The PDK used here is ASAP7 with modified .lib files: the timing, capacitance and power values were changed, while the .lef, .gds and wire RC files are unchanged. All results below are for the modified .lib, and differ from what the original PDK gives.

File: src/rtl/special_result_stage_div.sv
// rtl/special_result_stage_div.sv - divider special-case result select with 2-entry output FIFO
module special_result_stage_div #(
    parameter int M            = 23,
    parameter int E            = 8,
    parameter int special_case = 7
) (
    input  logic                        clk,
    input  logic                        rst_l,
    input  logic                        in_valid,
    output logic                        in_ready,
    input  logic [E+M:0]                X,
    input  logic [E+M:0]                Y,
    input  logic [$clog2(special_case)-1:0] X_special_case,
    input  logic [$clog2(special_case)-1:0] Y_special_case,
    input  logic                        X_one,
    input  logic [E+M:0]                Q_norm,
    output logic [E+M:0]                Z,
    output logic                        Z_valid,
    input  logic                        Z_ready,
    output logic                        is_special,
    output logic                        invalid_op,
    output logic                        div_by_zero,
    output logic [15:0]                 spec_count
);
    localparam int W  = E + M + 1;
    localparam int CW = $clog2(special_case);

    typedef struct packed {
        logic [W-1:0] z;
        logic         sp;
        logic         inv;
        logic         dbz;
    } entry_t;

    entry_t      res_d;
    entry_t      mem_q [2];
    entry_t      head;
    logic        rd_ptr_q, wr_ptr_q;
    logic [1:0]  count_q, count_d;
    logic [15:0] spec_count_q;
    logic        push, pop, s;
    logic        x_inf, x_zero, y_inf, y_zero, y_one;

    // Codes outside 1..6 never match any class below, so they behave as "none".
    assign x_inf  = (X_special_case == CW'(1)) || (X_special_case == CW'(2));
    assign x_zero = (X_special_case == CW'(3)) || (X_special_case == CW'(4));
    assign y_inf  = (Y_special_case == CW'(1)) || (Y_special_case == CW'(2));
    assign y_zero = (Y_special_case == CW'(3)) || (Y_special_case == CW'(4));
    assign y_one  = (Y_special_case == CW'(5)) || (Y_special_case == CW'(6));
    assign s      = X[W-1] ^ Y[W-1];

    always_comb begin
        res_d = '0;
        if (x_inf && y_inf) begin
            res_d.z   = {s, {(W-1){1'b1}}};
            res_d.sp  = 1'b1;
            res_d.inv = 1'b1;
        end else if (x_zero && y_zero) begin
            res_d.z   = {s, {(W-1){1'b0}}};
            res_d.sp  = 1'b1;
            res_d.inv = 1'b1;
        end else if (y_zero) begin
            res_d.z   = {s, {(W-1){1'b1}}};
            res_d.sp  = 1'b1;
            res_d.dbz = 1'b1;
        end else if (x_inf) begin
            res_d.z   = {s, {(W-1){1'b1}}};
            res_d.sp  = 1'b1;
        end else if (x_zero || y_inf) begin
            res_d.z   = {s, {(W-1){1'b0}}};
            res_d.sp  = 1'b1;
        end else if (y_one) begin
            res_d.z   = {s, X[W-2:0]};
            res_d.sp  = 1'b1;
        end else begin
            res_d.z   = Q_norm;
        end
    end

    assign in_ready = (count_q != 2'd2);
    assign Z_valid  = (count_q != 2'd0);
    assign push     = in_valid && in_ready;
    assign pop      = Z_valid && Z_ready;

    always_comb begin
        count_d = count_q;
        if (push && !pop)
            count_d = count_q + 2'd1;
        else if (pop && !push)
            count_d = count_q - 2'd1;
    end

    always_ff @(posedge clk) begin
        if (!rst_l) begin
            count_q      <= 2'd0;
            rd_ptr_q     <= 1'b0;
            wr_ptr_q     <= 1'b0;
            spec_count_q <= 16'd0;
        end else begin
            count_q <= count_d;
            if (push)
                wr_ptr_q <= ~wr_ptr_q;
            if (pop)
                rd_ptr_q <= ~rd_ptr_q;
            if (push && res_d.sp && (spec_count_q != 16'hFFFF))
                spec_count_q <= spec_count_q + 16'd1;
        end
    end

    // Entry storage needs no reset: outputs are masked while the FIFO is empty.
    always_ff @(posedge clk) begin
        if (push)
            mem_q[wr_ptr_q] <= res_d;
    end

    assign head        = mem_q[rd_ptr_q];
    assign Z           = Z_valid ? head.z   : '0;
    assign is_special  = Z_valid ? head.sp  : 1'b0;
    assign invalid_op  = Z_valid ? head.inv : 1'b0;
    assign div_by_zero = Z_valid ? head.dbz : 1'b0;
    assign spec_count  = spec_count_q;
endmodule

File: config.mk
export PLATFORM = asap7
export DESIGN_NAME = special_result_stage_div
export DESIGN_NICKNAME = d
export VERILOG_FILES = /design/src/rtl/special_result_stage_div.sv
export SDC_FILE = /design/constraint.sdc
export NUM_CORES = 1
export LEC_CHECK = 0
export BC_NLDM_LIB_FILES = /design/modified/asap7sc7p5t_AO_RVT_FF_nldm_211120.lib /design/modified/asap7sc7p5t_INVBUF_RVT_FF_nldm_220122.lib /design/modified/asap7sc7p5t_OA_RVT_FF_nldm_211120.lib /design/modified/asap7sc7p5t_SIMPLE_RVT_FF_nldm_211120.lib /design/modified/asap7sc7p5t_SEQ_RVT_FF_nldm_220123.lib
export BUFFER_PORTS_ARGS = -buffer_cell BUFx2_ASAP7_75t_R
export CAP_MARGIN = 10
export CELL_PAD_IN_SITES_DETAIL_PLACEMENT = 1
export CELL_PAD_IN_SITES_GLOBAL_PLACEMENT = 1
export CORE_ASPECT_RATIO = 0.6
export CORE_UTILIZATION = 41
export CORNER = BC
export CTS_CLUSTER_DIAMETER = 40
export DETAILED_ROUTE_END_ITERATION = 10
export PLACE_DENSITY_LB_ADDON = 0.15
export SLEW_MARGIN = 20
export SYNTH_ARGS = -nofsm -noshare
export SYNTH_HDL_FRONTEND = slang
export SYNTH_SLANG_ARGS = --single-unit
File: constraint.sdc
# times in ps, capacitances in fF
create_clock -name clk -period 150 [get_ports clk]
set_input_delay 22.5 -clock clk [delete_from_list [all_inputs] [get_ports clk]]
set_output_delay 22.5 -clock clk [all_outputs]
set_load 0.5 [all_outputs]
File: asap7_excerpts/config.mk
# From asap7/config.mk (excerpt)
# The design's config.mk overrides what is set with ?=.
export DONT_USE_CELLS          = *x1p*_ASAP7* *xp*_ASAP7*
export DONT_USE_CELLS          += SDF* ICG*
export IO_PLACER_H             ?= M4
export IO_PLACER_V             ?= M5
export MIN_ROUTING_LAYER       ?= M2
export MIN_CLK_ROUTING_LAYER   ?= M4
export MAX_ROUTING_LAYER       ?= M7
File: asap7_excerpts/tech.lef
# From asap7/lef/asap7_tech_1x_201209.lef (excerpt)
LAYER M1
  TYPE ROUTING ;
  DIRECTION VERTICAL ;
  PITCH 0.036 ;
  WIDTH 0.018 ;
END M1
LAYER M2
  TYPE ROUTING ;
  DIRECTION HORIZONTAL ;
  WIDTH 0.018 ;
  PITCH 0.045 0.036 ;
END M2
LAYER M3
  TYPE ROUTING ;
  DIRECTION VERTICAL ;
  PITCH 0.036 ;
  WIDTH 0.018 ;
END M3
LAYER M4
  TYPE ROUTING ;
  DIRECTION HORIZONTAL ;
  PITCH 0.048 ;
  WIDTH 0.024 ;
END M4
LAYER M5
  TYPE ROUTING ;
  DIRECTION VERTICAL ;
  PITCH 0.048 ;
  WIDTH 0.024 ;
END M5
LAYER M6
  TYPE ROUTING ;
  DIRECTION HORIZONTAL ;
  PITCH 0.064 ;
  WIDTH 0.032 ;
END M6
LAYER M7
  TYPE ROUTING ;
  DIRECTION VERTICAL ;
  PITCH 0.064 ;
  WIDTH 0.032 ;
  TYPE ROUTING ;
  DIRECTION VERTICAL ;
END M7
# From asap7/lef/asap7sc7p5t_28_R_1x_220121a.lef (excerpt)
SITE asap7sc7p5t
  CLASS CORE ;
  SIZE 0.054 BY 0.270 ;
END asap7sc7p5t
File: asap7_excerpts/setRC.tcl
# From asap7/setRC.tcl (excerpt)
# kohm/um and fF/um, for estimates until the routed wires are extracted.
set_layer_rc -layer M2 -resistance 4.62311E-02 -capacitance 1.84542E-01
set_layer_rc -layer M3 -resistance 3.63251E-02 -capacitance 1.53955E-01
set_layer_rc -layer M4 -resistance 2.03083E-02 -capacitance 1.89434E-01
set_layer_rc -layer M5 -resistance 1.93005E-02 -capacitance 1.71593E-01
set_layer_rc -layer M6 -resistance 1.18619E-02 -capacitance 1.76146E-01
set_layer_rc -layer M7 -resistance 1.25311E-02 -capacitance 1.47030E-01
set_wire_rc -signal -resistance 3.23151E-02 -capacitance 1.73323E-01
set_wire_rc -clock -resistance 5.13971E-02 -capacitance 1.44549E-01
File: asap7_excerpts/modified/cells.lib
/* Modified .lib (not the original ASAP7 values) */
/* Excerpt of the modified library that the flow read. Cells: for some kinds of gate, the type with
   the most instances after synthesis (run 1). It also covers part of the worst setup path after
   synthesis (run 1). Some of that path's arcs have their delay table, with only the index points
   near the path's slews and loads. The other tables are samples, cut to their first index points.
   Units and nominal conditions, the same in each file, are given once. Other cells, attributes and
   tables are omitted. */
/* /design/modified/asap7sc7p5t_AO_RVT_FF_nldm_211120.lib (modified) */
library (asap7sc7p5t_AO_RVT_FF_nldm_211120) {
  delay_model : table_lookup;
  capacitive_load_unit (1,ff);
  leakage_power_unit : "1pW";
  time_unit : "1ps";
  voltage_unit : "1V";
  input_threshold_pct_fall : 50;
  input_threshold_pct_rise : 50;
  nom_voltage : 0.77;
  output_threshold_pct_fall : 50;
  output_threshold_pct_rise : 50;
  slew_lower_threshold_pct_fall : 10;
  slew_lower_threshold_pct_rise : 10;
  slew_upper_threshold_pct_fall : 90;
  slew_upper_threshold_pct_rise : 90;
  lu_table_template (delay_template_7x7_x1) {
    variable_1 : input_net_transition;
    variable_2 : total_output_net_capacitance;
  }
  cell (AO21x1_ASAP7_75t_R) {
    area : 0.08748;
    leakage_power () {
      value : 148.447;
    }
    pin (Y) {
      direction : output;
      function : "(A1 * A2) + (B)";
      max_capacitance : 46.08;
      timing () {
        related_pin : "A1";
        timing_sense : positive_unate;
        timing_type : combinational;
        cell_rise (delay_template_7x7_x1) {
          index_1 ("5, 10, 20");
          index_2 ("0.72, 1.44");
          values ( \
            "6.76803, 8.01658", \
            "7.24993, 8.50053", \
            "8.04782, 9.32129" \
          );
        }
      }
    }
    pin (A1) {
      direction : input;
      capacitance : 0.638608;
    }
    pin (A2) {
      direction : input;
      capacitance : 0.653198;
    }
    pin (B) {
      direction : input;
      capacitance : 0.653497;
    }
  }
}
/* /design/modified/asap7sc7p5t_INVBUF_RVT_FF_nldm_220122.lib (modified) */
library (asap7sc7p5t_INVBUF_RVT_FF_nldm_211120) {
  lu_table_template (delay_template_7x7_x1) {
    variable_1 : input_net_transition;
    variable_2 : total_output_net_capacitance;
  }
  cell (BUFx2_ASAP7_75t_R) {
    area : 0.0729;
    leakage_power () {
      value : 106.984;
    }
    pin (Y) {
      direction : output;
      function : "A";
      max_capacitance : 92.16;
    }
    pin (A) {
      direction : input;
      capacitance : 0.675139;
    }
  }
  cell (BUFx6f_ASAP7_75t_R) {
    area : 0.1458;
    pin (Y) {
      direction : output;
      function : "A";
      max_capacitance : 184.32;
      timing () {
        related_pin : "A";
        timing_sense : positive_unate;
        timing_type : combinational;
        cell_fall (delay_template_7x7_x1) {
          index_1 ("5, 10");
          index_2 ("5.76, 11.52");
          values ( \
            "6.51357, 7.85651", \
            "7.34221, 8.69505" \
          );
        }
      }
    }
    pin (A) {
      direction : input;
      capacitance : 1.5598;
    }
  }
  cell (INVx1_ASAP7_75t_R) {
    area : 0.04374;
    leakage_power () {
      value : 46.9673;
    }
    pin (Y) {
      direction : output;
      function : "!A";
      max_capacitance : 46.08;
      timing () {
        related_pin : "A";
        timing_sense : negative_unate;
        timing_type : combinational;
        cell_rise (delay_template_7x7_x1) {
          index_1 ("5, 10");
          index_2 ("0.72, 1.44");
          values ( \
            "3.80956, 5.2581", \
            "4.89367, 6.49158" \
          );
        }
      }
    }
    pin (A) {
      direction : input;
      capacitance : 0.635856;
    }
  }
}
/* /design/modified/asap7sc7p5t_OA_RVT_FF_nldm_211120.lib (modified) */
library (asap7sc7p5t_OA_RVT_FF_nldm_211120) {
  lu_table_template (delay_template_7x7_x1) {
    variable_1 : input_net_transition;
    variable_2 : total_output_net_capacitance;
  }
  power_lut_template (power_template_7x7_x1) {
    variable_1 : input_transition_time;
    variable_2 : total_output_net_capacitance;
  }
  cell (OA211x2_ASAP7_75t_R) {
    area : 0.11664;
    leakage_power () {
      value : 179.088;
    }
    pin (Y) {
      direction : output;
      function : "(A1 * B * C) + (A2 * B * C)";
      max_capacitance : 92.16;
      internal_power () {
        related_pin : "C";
        when : "(!A1 * A2 * B)";
        rise_power (power_template_7x7_x1) {
          index_1 ("5, 10, 20");
          index_2 ("1.44, 2.88");
          values ( \
            "0.166891, 0.171254", \
            "0.165343, 0.169559", \
            "0.163422, 0.166983" \
          );
        }
      }
    }
    pin (A1) {
      direction : input;
      capacitance : 0.643988;
    }
    pin (A2) {
      direction : input;
      capacitance : 0.678799;
    }
    pin (B) {
      direction : input;
      capacitance : 0.52005;
    }
    pin (C) {
      direction : input;
      capacitance : 0.532241;
    }
  }
  cell (OAI21x1_ASAP7_75t_R) {
    area : 0.11664;
    pin (Y) {
      direction : output;
      function : "(!A1 * !A2) + (!B)";
      max_capacitance : 46.08;
      timing () {
        related_pin : "A2";
        timing_sense : negative_unate;
        timing_type : combinational;
        cell_rise (delay_template_7x7_x1) {
          index_1 ("10, 20, 40");
          index_2 ("0.72, 1.44, 2.88");
          values ( \
            "5.19019, 6.31388, 8.50284", \
            "6.26716, 7.5507, 9.91719", \
            "7.82906, 9.39646, 12.1384" \
          );
        }
      }
    }
    pin (A1) {
      direction : input;
      capacitance : 1.47466;
    }
    pin (A2) {
      direction : input;
      capacitance : 1.28391;
    }
    pin (B) {
      direction : input;
      capacitance : 1.64088;
    }
  }
}
/* /design/modified/asap7sc7p5t_SIMPLE_RVT_FF_nldm_211120.lib (modified) */
library (asap7sc7p5t_SIMPLE_RVT_FF_nldm_250407) {
  lu_table_template (delay_template_7x7) {
    variable_1 : input_net_transition;
    variable_2 : total_output_net_capacitance;
  }
  power_lut_template (power_template_7x7) {
    variable_1 : input_transition_time;
    variable_2 : total_output_net_capacitance;
  }
  cell (AND2x2_ASAP7_75t_R) {
    area : 0.08748;
    cell_leakage_power : 134.343;
    leakage_power () {
      value : 134.343;
    }
    pin (Y) {
      direction : output;
      function : "(A * B)";
      max_capacitance : 92.16;
    }
    pin (A) {
      direction : input;
      capacitance : 0.542906;
    }
    pin (B) {
      direction : input;
      capacitance : 0.553931;
    }
  }
  cell (AND3x2_ASAP7_75t_R) {
    area : 0.10206;
    pin (Y) {
      direction : output;
      function : "(A * B * C)";
      max_capacitance : 92.16;
      timing () {
        related_pin : "C";
        timing_sense : positive_unate;
        timing_type : combinational;
        cell_rise (delay_template_7x7) {
          index_1 ("5, 10, 20");
          index_2 ("1.44, 2.88");
          values ( \
            "18.3564, 20.9362", \
            "18.9697, 21.5458", \
            "20.094, 22.6714" \
          );
        }
      }
    }
    pin (A) {
      direction : input;
      capacitance : 0.627961;
    }
    pin (B) {
      direction : input;
      capacitance : 0.587842;
    }
    pin (C) {
      direction : input;
      capacitance : 0.619697;
    }
  }
  cell (NAND2x1_ASAP7_75t_R) {
    area : 0.08748;
    cell_leakage_power : 101.502;
    leakage_power () {
      value : 101.502;
    }
    pin (Y) {
      direction : output;
      function : "(!A) + (!B)";
      max_capacitance : 46.08;
      timing () {
        related_pin : "A";
        timing_sense : negative_unate;
        timing_type : combinational;
        cell_rise (delay_template_7x7) {
          index_1 ("5, 10");
          index_2 ("0.72, 1.44, 2.88");
          values ( \
            "4.42032, 5.5616, 7.7801", \
            "5.35457, 6.50267, 8.73628" \
          );
        }
      }
      internal_power () {
        related_pin : "B";
        rise_power (power_template_7x7) {
          index_1 ("5, 10");
          index_2 ("0.72, 1.44");
          values ( \
            "0.253812, 0.277499", \
            "0.231492, 0.252042" \
          );
        }
      }
    }
    pin (A) {
      direction : input;
      capacitance : 1.00345;
    }
    pin (B) {
      direction : input;
      capacitance : 1.00491;
    }
  }
  cell (NOR2x1_ASAP7_75t_R) {
    area : 0.08748;
    cell_leakage_power : 72.9379;
    leakage_power () {
      value : 72.9379;
    }
    pin (Y) {
      direction : output;
      function : "(!A * !B)";
      max_capacitance : 46.08;
      timing () {
        related_pin : "A";
        timing_sense : negative_unate;
        timing_type : combinational;
        cell_rise (delay_template_7x7) {
          index_1 ("5, 10, 20");
          index_2 ("0.72, 1.44, 2.88");
          values ( \
            "4.8051, 6.14292, 8.75952", \
            "5.6682, 7.04872, 9.67841", \
            "6.78015, 8.42611, 11.3481" \
          );
        }
      }
    }
    pin (A) {
      direction : input;
      capacitance : 1.30733;
    }
    pin (B) {
      direction : input;
      capacitance : 1.32503;
    }
  }
  cell (OR3x1_ASAP7_75t_R) {
    area : 0.08748;
    cell_leakage_power : 157.991;
    leakage_power () {
      value : 157.991;
    }
    pin (Y) {
      direction : output;
      function : "(A) + (B) + (C)";
      max_capacitance : 46.08;
    }
    pin (A) {
      direction : input;
      capacitance : 0.85634;
    }
    pin (B) {
      direction : input;
      capacitance : 0.803275;
    }
    pin (C) {
      direction : input;
      capacitance : 0.846611;
    }
  }
  cell (OR4x2_ASAP7_75t_R) {
    area : 0.11664;
    pin (Y) {
      direction : output;
      function : "(A) + (B) + (C) + (D)";
      max_capacitance : 92.16;
      timing () {
        related_pin : "B";
        timing_sense : positive_unate;
        timing_type : combinational;
        cell_fall (delay_template_7x7) {
          index_1 ("10, 20");
          index_2 ("2.88, 5.76, 11.52");
          values ( \
            "22.8489, 26.364, 32.1197", \
            "24.263, 27.7771, 33.5356" \
          );
        }
      }
    }
    pin (A) {
      direction : input;
      capacitance : 0.860608;
    }
    pin (B) {
      direction : input;
      capacitance : 0.804301;
    }
    pin (C) {
      direction : input;
      capacitance : 0.801305;
    }
    pin (D) {
      direction : input;
      capacitance : 0.824927;
    }
  }
  cell (OR5x1_ASAP7_75t_R) {
    area : 0.11664;
    pin (Y) {
      direction : output;
      function : "(A) + (B) + (C) + (D) + (E)";
      max_capacitance : 46.08;
      timing () {
        related_pin : "D";
        timing_sense : positive_unate;
        timing_type : combinational;
        cell_fall (delay_template_7x7) {
          index_1 ("5, 10");
          index_2 ("1.44, 2.88, 5.76, 11.52");
          values ( \
            "22.9074, 26.3626, 32.0537, 41.9238", \
            "23.534, 26.9804, 32.6778, 42.5387" \
          );
        }
      }
    }
    pin (A) {
      direction : input;
      capacitance : 0.743215;
    }
    pin (B) {
      direction : input;
      capacitance : 0.684446;
    }
    pin (C) {
      direction : input;
      capacitance : 0.681821;
    }
    pin (D) {
      direction : input;
      capacitance : 0.682353;
    }
    pin (E) {
      direction : input;
      capacitance : 0.73576;
    }
  }
  cell (XNOR2x1_ASAP7_75t_R) {
    area : 0.17496;
    cell_leakage_power : 262.489;
    leakage_power () {
      value : 262.489;
    }
    pin (Y) {
      direction : output;
      function : "(A * B) + (!A * !B)";
      max_capacitance : 46.08;
      timing () {
        related_pin : "A";
        timing_sense : non_unate;
        timing_type : combinational;
        cell_rise (delay_template_7x7) {
          index_1 ("5, 10, 20");
          index_2 ("0.72, 1.44");
          values ( \
            "5.63418, 7.13965", \
            "6.82598, 8.30308", \
            "8.70778, 10.5389" \
          );
        }
      }
    }
    pin (A) {
      direction : input;
      capacitance : 1.73166;
    }
    pin (B) {
      direction : input;
      capacitance : 1.75022;
    }
  }
}
/* /design/modified/asap7sc7p5t_SEQ_RVT_FF_nldm_220123.lib (modified) */
library (asap7sc7p5t_SEQ_RVT_FF_nldm_220123) {
  lu_table_template (delay_template_7x7) {
    variable_1 : input_net_transition;
    variable_2 : total_output_net_capacitance;
  }
  power_lut_template (passive_power_template_7x1) {
    variable_1 : input_transition_time;
  }
  cell (DFFHQNx1_ASAP7_75t_R) {
    area : 0.2916;
    leakage_power () {
      value : 162.754;
    }
    pin (QN) {
      direction : output;
      function : "IQN";
      max_capacitance : 46.08;
      timing () {
        related_pin : "CLK";
        timing_sense : non_unate;
        timing_type : rising_edge;
        cell_fall (delay_template_7x7) {
          index_1 ("5, 10, 20");
          index_2 ("1.44, 2.88, 5.76");
          values ( \
            "19.684, 22.861, 27.734", \
            "20.5244, 23.7023, 28.5747", \
            "22.0182, 25.1927, 30.0667" \
          );
        }
      }
    }
    pin (CLK) {
      direction : input;
      capacitance : 0.469809;
      internal_power () {
        when : "(!D * !QN)";
        fall_power (passive_power_template_7x1) {
          index_1 ("5, 10");
          values ( \
            "0.489058, 0.485111" \
          );
        }
      }
    }
    pin (D) {
      direction : input;
      capacitance : 0.559215;
    }
    ff (IQN,IQNN) {
      clocked_on : "CLK";
      next_state : "!D";
    }
  }
}
The following results are with the modified .lib, not the original.
# [After elaboration in Yosys (flattened, before gate mapping)]
# Memory sizes are Yosys's and may differ from the RTL's. A register that Yosys moved wholly into a read port is not among the register bits.
# Index checks and enable logic that the tools add are counted.
# Widths: inputs -> output; s select.
[totals] reg_bits=20 inputBits=107 memories=1 elab_cells=62 out_inout_bits=53 ramBits=70
[mem_list] memory="mem_q" words=2 word_bits=35 rd=1 rd_ports_with_merged_regs=1 wr=1 line="36" rtl="entry_t mem_q [2];"
[classes] n_eq_ne=12 muxes=21 reduce_logical=18 bitwise_logic=3 add_sub_neg=3
[op_table] op="$mux 33" count=4
[op_table] op="$mux 32" count=2
[op_table] op="$mux 34" count=1
[op_table] op="$add 16x1->16 const B" count=1
[op_table] op="$ne 16x16->1 const B" count=1
[op_table] op="$eq 3x2->1 const B" count=4
[op_table] op="$eq 3x3->1 const B" count=4
[op_table] op="$mux 1" count=12
[op_table] op="$logic_and 1x1->1" count=8
[op_table] op="$eq 3x1->1 const B" count=2
[op_table] op="$logic_or 1x1->1" count=6
[op_table] op="$mux 2" count=2
[op_table] op="$reduce_bool 2->1" count=2
[op_table] op="$add 2x1->2 const B" count=1
[op_table] op="$logic_not 1->1" count=2
[op_table] op="$ne 2x2->1 const B" count=1
[op_table] op="$not 1->1" count=2
[op_table] op="$sub 2x1->2 const B" count=1
[op_table] op="$xor 1x1->1" count=1

# [Logic depth before layout (Yosys ltp)]
# Gate-level depths: netlist (run 1).
[logic_depth] depth_word=10 ltp_mapped=7 mapped_depth_nobuf=5

# [Worst setup path before layout (run 1)]
# No wires, ideal clock.
[synth_timing] kind="reg-to-reg" startpoint="register spec_count_q[1] (netlist: spec_count[1])" endpoint="register spec_count_q[10] (netlist: spec_count[10])" stages_incl_launch_ff=7 required_ps=141.7 period_less_slack_ps=128.0 setup_time_ps=8.3 arrival_ps=119.8 path_slack_ps=22.0 cell_sequence="DFFHQNx1 > OR4x2 > OR2x2 > BUFx6f > OR5x1 > OAI21x1 > AND3x2"
[synth_between] elab_chain_cells=2 elab_cells_between_ends=3 cone_classes="1 x add/sub; 1 x eq/ne; 1 x reduce/logical"
[synth_rtl] element="start: declaration" line="40" rtl="logic [15:0] spec_count_q;"
[synth_rtl] element="start signal: assignment" line="106" rtl="spec_count_q <= spec_count_q + 16'd1;"
[synth_rtl] element="branches (longest 2 deep; another with $add 16x1->16)"
# Several ways; the timed one is not identified.
# A chain may end at the register's enable or synchronous reset.

# [The excerpt's cells in the synthesized netlist (run 1)]
[synth_cell_usage] cell="NAND2x1" count=118 total_area_um2=10.323
[synth_cell_usage] cell="OA211x2" count=98 total_area_um2=11.431
[synth_cell_usage] cell="DFFHQNx1" count=91 total_area_um2=26.536
[synth_cell_usage] cell="INVx1" count=60 total_area_um2=2.624
[synth_cell_usage] cell="BUFx2" count=48 total_area_um2=3.499
[synth_cell_usage] cell="AND2x2" count=40 total_area_um2=3.499
[synth_cell_usage] cell="AO21x1" count=40 total_area_um2=3.499
[synth_cell_usage] cell="OR3x1" count=10 total_area_um2=0.875
[synth_cell_usage] cell="XNOR2x1" count=5 total_area_um2=0.875
[synth_cell_usage] cell="OAI21x1" count=5 total_area_um2=0.583
[synth_cell_usage] cell="OR5x1" count=4 total_area_um2=0.467
[synth_cell_usage] cell="NOR2x1" count=4 total_area_um2=0.350
[synth_cell_usage] cell="OR4x2" count=3 total_area_um2=0.350
[synth_cell_usage] cell="BUFx6f" count=1 total_area_um2=0.146
[synth_cell_usage] cell="AND3x2" count=1 total_area_um2=0.102
[synth_cell_usage] cell="other types (18)" count=89 total_area_um2=9.258
[synth_cell_usage] cell="all cells" count=617 total_area_um2=74.416

# [Slew, load and delay along the worst setup path after synthesis (run 1)]
# No wires, ideal clock.
[synth_path_start] kind="reg-to-reg" launch_clk_at_ps=0.0
[synth_path_arcs] cell="DFFHQNx1" pins="CLK -> QN" edges="rise -> fall" in_slew_ps=0.0 load_cap_fF=3.98 arc_delay_ps=23.9
[synth_path_arcs] cell="OR4x2" pins="B -> Y" edges="fall -> fall" in_slew_ps=16.4 load_cap_fF=4.56 arc_delay_ps=25.8
[synth_path_arcs] cell="OR2x2" pins="A -> Y" edges="fall -> fall" in_slew_ps=13.6 load_cap_fF=1.56 arc_delay_ps=12.6
[synth_path_arcs] cell="BUFx6f" pins="A -> Y" edges="fall -> fall" in_slew_ps=5.6 load_cap_fF=6.85 arc_delay_ps=6.9
[synth_path_arcs] cell="OR5x1" pins="D -> Y" edges="fall -> fall" in_slew_ps=4.5 load_cap_fF=3.61 arc_delay_ps=27.7
[synth_path_arcs] cell="OAI21x1" pins="A2 -> Y" edges="fall -> rise" in_slew_ps=17.5 load_cap_fF=0.62 arc_delay_ps=5.8
[synth_path_arcs] cell="AND3x2" pins="C -> Y" edges="rise -> rise" in_slew_ps=7.1 load_cap_fF=0.56 arc_delay_ps=17.0
[synth_path_end] arrival_ps=119.8 required_ps=141.7 path_slack_ps=22.0

The following results are with the modified .lib, not the original.
==> impl_metrics.py, run 1 <==
metrics = {
    "run_status": {
        "status": "complete, no violations",
    },
    "detailed_routing": {
        "vias": 5865,
        "drtIter0Drc": 178,
        "drc": 0,
        "routed_via_density": 7.286,
        "wire_per_inst_um": 2.306,
        "first_pass_iters": 3,
        "wirelength_um": 1856,
        "ant_nets": 0,
    },
    "pwr": {
        "p_per_area_nw_per_um2": 26390,
        "peakVddDrop_v": 0.006785,
        "cellLeakagePower_nw": 75.92,
    },
    "logic_synthesis": {
        "synth_commonest_cells": "NAND2x1, OA211x2, DFFHQNx1",
        "synth_fp_nets": 724,
        "synth_cell_types": 33,
        "synth_top_flop_cell": "DFFHQNx1",
        "yosysWarnings": 1,
        "synth_area_leaders": "DFFHQNx1, OA211x2, NAND2x1, AND2x2, AO21x1",
        "yosysTopAreaCellShare": 0.3566,
        "yosysMostFrequentCell": "NAND2x1",
        "netlist.top_cell.by_area": "DFFHQNx1",
        "seq_area_frac_synth": 0.3566,
        "postSynthAreaPerCell_um2": 0.1206,
        "synthArstFlopShare": 0,
        "ys_seq_elements": 91,
        "netlist_instances": 617,
        "synth_area_um2": 74.42,
    },
    "clock_network": {
        "post_cts.repair.setup_buffers": 0,
        "htreeDepth": 3,
        "cts_tree": "done",
        "cts.path.max_buffers": 2,
        "insertion_delay_ps": 24,
        "numCtsBuffers": 9,
        "cts_num_sinks": 91,
        "cts-root-buf": "BUFx4",
        "path_clk_slew_ps": 11,
        "ctsHoldBuffers": 0,
        "cts_resized": 0,
    },
    "critical_path": {
        "cp-end-kind": "output port",
        "worstPathArrival_ps": 116,
        "path_class": "reg2out",
        "start_kind": "flop",
        "cp.required_ps": 128,
        "ff2ff_path_depth": 5,
        "crit_slowest_cell": "OA211x2",
        "r2r_slack_ps": 16,
        "slowest_delay_ps": 25,
        "path_max_fanout": 52,
        "crit_chain": "BUFx6f, OA211x2, BUFx2",
        "worstReg2RegEnd": "spec_count[9]$_SDFFE_PN0P_",
        "r2r-start": "spec_count[1]$_SDFFE_PN0P_",
    },
    "timing": {
        "setup_tns_ps": 0,
        "relSlewSlack": 0.7041,
        "setup_viol": 0,
        "rsz0062_at_grt": "false",
        "tightest_slew_ps": 94.70,
        "min_period_ps": 138.4,
        "hold_violations": 0,
        "slew_viol_final": 0,
        "clock.fmax_mhz": 7228,
        "layout_worst_path_cycle_share": 0.9224,
        "clock_skew_ps": 2.036,
    },
    "floorplan": {
        "rows": 38,
        "core_um2": 177.8,
        "die_area_um2": 241.1,
        "initial_core_util": 0.4184,
        "die_h_um": 12.44,
        "die_w_um": 19.39,
        "num_io_pins": 160,
    },
    "cells_and_area": {
        "fin_util": 0.4834,
        "nets": 831,
        "drive_above_1_share": 0.4595,
        "insertedDiodeCount": 0,
        "syn2layout_area_growth_pct": 15.52,
        "n_fill_cell": 1251,
    },
    "worst_hold_path": {
        "min_from": "rst_l",
        "min_path_type": "in2reg",
        "hold_depth": 2,
        "min_to": "spec_count[15]$_SDFFE_PN0P_",
    },
    "flow_run": {
        "drv_cap": 0,
    },
    "grt": {
        "grt_pass1_vias": 6029,
        "grt.overflow.total": 0,
        "grt.total_usage": 0.09560,
        "grt_max_degree": 53,
        "grt_first_pass_wirelength_um": 2942,
    },
    "place": {
        "dpl.hpwl_um": 1301,
        "io_buffers": 127,
        "place.gp.congestion": 0.5590,
    },
}
==> routing by layer <==
| layer | wire length [µm] | track usage | vias up | part of all wire |
|---|---|---|---|---|
| M1 | - | - | 2309 | - |
| M2 | 800 | 0.2237 | 3174 | 0.43 |
| M3 | 841 | 0.1865 | 304 | 0.45 |
| M4 | 143 | 0.02818 | 78 | 0.077 |
| M5 | 70 | 0.02769 | 0 | 0.038 |
| M6 | 0 | 0 | 0 | 0 |
| M7 | 0 | 0 | - | 0 |
==> worst max-delay path: cells and delay by family (launching register included) <==
| family | cells | cell delay [ps] |
|---|---|---|
| flip-flops | 1 | 23 |
| AO/OA/AOI/OAI | 1 | 25 |
| buffers and inverters | 2 | 15 |
==> final cells by class <==
| cell class | instances | area (µm²) | share of cell area |
|---|---|---|---|
| Clock buffer | 12 | 1.589 | 0.01849 |
| Inverter | 60 | 2.624 | 0.03053 |
| Tap cell | 76 | 2.216 | 0.02578 |
| Clock inverter | 4 | 0.3208 | 0.003731 |
| Multi-Input combinational cell | 416 | 41.52 | 0.4830 |
| Sequential cell | 91 | 26.54 | 0.3087 |
| Timing Repair Buffer | 146 | 11.15 | 0.1297 |
==> registers in the layout (all words and copies together) (netlist names), named ones only <==
name / count
count_q: 2
spec_count: 16
mem_q: 70
wr_ptr_q: 1
rd_ptr_q: 1
==> cell families after synthesis <==
group                     after synthesis  share of synthesized area
buffers and inverters                 110                    0.08542
xor gates and xnor gates               10                    0.02253
AOI/OAI and AO/OA                     164                     0.2396
DFF                                    91                     0.3566
and+or+nand+nor                       242                     0.2958
==> report_power, final <==
part | internal, W | switching (W)
Combinational | 0.000413 | 0.000363
Sequential | 0.000815 | 0.000135
Clock | 0.000230 | 0.000313
Total | 0.00146 | 0.000811
==> cells in the final DEF, fill, tap and decap left out, drive strengths merged, types with 2 or more instances in the layout <==
cell	instances
BUF	158
NAND2	118
OA211	98
DFFHQN	91
INV	64
AND2	42
AO21	40
AND3	40
OA21	14
OR3	11
OR4	9
XNOR2	8
OR2	7
OAI21	5
NOR2	4
OR5	4
AOI21	3
NOR3	3
XOR2	2
AND4	2
==> per-stage QoR <==
stage,hold WS (ps),setup slack [ps],instances,power [W],cell area (µm²)
2_1_floorplan,20.93,21.96,617,0.001575,74.42
3_3_place_gp,22.34,11.02,789,0.001727,84.05
3_5_place_dp,22.22,11.19,789,0.001745,84.05
4_1_cts,13.46,17.06,805,0.002283,85.96
5_1_grt,13.05,6.946,805,0.002356,85.96
6_report,13.74,11.64,805,0.002269,85.96
==> worst max-delay path by stage <==
| stage | endpoint | cells past startpoint |
|---|---|---|
| global route | Z[3] | 3 |
| detailed placement | mem_q[1][9]$_DFFE_PP_ | 7 |
| global placement | mem_q[1][9]$_DFFE_PP_ | 7 |
| CTS | spec_count[9]$_SDFFE_PN0P_ | 5 |
| finish | Z[7] | 3 |
| floorplan | spec_count[10]$_SDFFE_PN0P_ | 6 |
(Power assumes the default switching activity.)
==> run 2: changes to the inputs <==
--- a/config.mk
+++ b/config.mk
@@ -11,6 +11,7 @@
 export CELL_PAD_IN_SITES_DETAIL_PLACEMENT = 1
 export CELL_PAD_IN_SITES_GLOBAL_PLACEMENT = 1
 export CORE_ASPECT_RATIO = 0.6
+export CORE_MARGIN = 1.2
 export CORE_UTILIZATION = 41
 export CORNER = BC
 export CTS_CLUSTER_DIAMETER = 40
The following results are with the modified .lib, not the original.
==> impl_metrics.py, run 2 (synthesis results as in run 1) <==
metrics = {
    "floorplan": {
        "die_area_um2": 254.0,
        "die_h_um": 12.84,
        "die_w_um": 19.79,
        "core_um2": 177.8,
        "rows": 38,
        "num_io_pins": 160,
        "initial_core_util": 0.4184,
    },
    "detailed_routing": {
        "drtIter0Drc": 126,
        "routed_via_density": 7.370,
        "ant_nets": 0,
        "wirelength_um": 1896,
        "first_pass_iters": 4,
        "vias": 5896,
        "wire_per_inst_um": 2.370,
        "drc": 0,
    },
    "place": {
        "dpl.hpwl_um": 1321,
        "place.gp.congestion": 0.5283,
        "place_inst": 784,
        "io_buffers": 127,
    },
    "clock_network": {
        "cts_num_sinks": 91,
        "cts.path.max_buffers": 2,
        "cts_resized": 0,
        "post_cts.repair.setup_buffers": 0,
        "htreeDepth": 3,
        "numCtsBuffers": 9,
        "path_clk_slew_ps": 10,
        "insertion_delay_ps": 24,
        "ctsHoldBuffers": 0,
        "cts-root-buf": "BUFx4",
        "cts_tree": "done",
    },
    "critical_path": {
        "cp-end-kind": "output port",
        "worstPathArrival_ps": 145,
        "start_kind": "flop",
        "r2r-start": "spec_count[1]$_SDFFE_PN0P_",
        "path_max_fanout": 70,
        "cp.required_ps": 128,
        "path_class": "reg2out",
    },
    "pwr": {
        "cellLeakagePower_nw": 74.78,
        "seq_power_share": 0.436,
        "p_sw_w": 0.0007977,
        "p_per_area_nw_per_um2": 25630,
        "comb_power_share": 0.354,
        "peakVddDrop_v": 0.005809,
        "pwr-share-clk": 0.211,
        "p_int_w": 0.001383,
        "switching_share": 0.3657,
    },
    "timing": {
        "tightest_slew_ps": 167.5,
        "layout_worst_path_cycle_share": 1.118,
        "clock.fmax_mhz": 5965,
        "hold_violations": 0,
        "hold_slack_ps": 14.09,
        "clock_skew_ps": 1.898,
        "relSlewSlack": 0.4765,
        "slew_viol_final": 0,
        "setup_viol": 14,
        "min_period_ps": 167.6,
        "setup_ws_ps": -17.64,
        "rsz0062_at_grt": "false",
    },
    "grt": {
        "grt_first_pass_wirelength_um": 2942,
        "grt_pass1_vias": 5815,
        "grt.overflow.total": 0,
        "grt.total_usage": 0.09108,
        "grt_max_degree": 71,
    },
    "cells_and_area": {
        "fin_cells": 800,
        "insertedDiodeCount": 0,
        "nets": 826,
        "drive_above_1_share": 0.4530,
        "final_cell_mix": "BUFx2, NAND2x1, OA211x2, DFFHQNx1, INVx1",
        "top_register": "mem_q",
        "syn2layout_area_growth_pct": 14.36,
        "largest_reg_flops": 70,
        "layout_commonest_cell": "BUFx2",
    },
    "run_status": {
        "violations": "negative setup slack",
        "status": "finished, violations left",
    },
    "flow_run": {
        "drv_cap": 0,
    },
    "worst_hold_path": {
        "min_from": "rst_l",
        "min_path_type": "in2reg",
    },
}
[run 2: routing by layer]
layer / wire, µm / global-route usage / share of wire / vias up
M7: 0 / 0 / 0 / -
M3: 852 / 0.1712 / 0.45 / 318
M6: 0 / 0 / 0 / 0
M2: 781 / 0.2123 / 0.41 / 3196
M5: 75 / 0.02690 / 0.040 / 0
M1: - / - / - / 2300
M4: 186 / 0.03583 / 0.098 / 82
[run 2: cell type report]
| type | instances | area [µm²] |
|---|---|---|
| clock buffer | 11 | 1.152 |
| fill | 1246 | 92.74 |
| clock inverter | 5 | 0.3353 |
| inverter | 60 | 2.624 |
| sequential | 91 | 26.54 |
| tap | 76 | 2.216 |
| timing repair buffer | 141 | 10.72 |
| multi-input combinational | 416 | 41.52 |
[run 2: per-stage QoR]
stage	util	total power (W)	instance area, µm²	setup TNS [ps]	setup WS, ps
floorplan	-	0.001575	74.42	0	21.96
global placement	0.4702	0.001723	83.62	0	15.03
detailed placement	0.4702	0.001741	83.62	0	14.79
CTS	0.4785	0.002197	85.10	0	15.76
global route	0.4785	0.002273	85.10	0	4.167
finish	0.4785	0.002181	85.10	-189.5	-17.64
[run 2: final timing paths]
path,depth (start not counted),to,slack [ps]
worst max-delay path,3,Z[13],-18
worst min-delay path,2,spec_count[15]$_SDFFE_PN0P_,14
worst max register to register,5,spec_count[9]$_SDFFE_PN0P_,15
worst min register to register,1,spec_count[2]$_SDFFE_PN0P_,23
[run 2: power groups by stage]
stage	Combinational, W	Clock (W)	Sequential [W]
2_1_floorplan	0.000622	0	0.000953
3_3_place_gp	0.000761	0	0.000962
3_5_place_dp	0.000774	0	0.000967
4_1_cts	0.000778	0.000466	0.000953
5_1_grt	0.000819	0.000491	0.000963
6_report	0.000772	0.000459	0.000950
[run 2: worst max-delay path, cell delays in order (launching register included)]
cell	delay (ps)
DFFHQNx1	21
BUFx6f	11
OA211x2	31
BUFx2	6
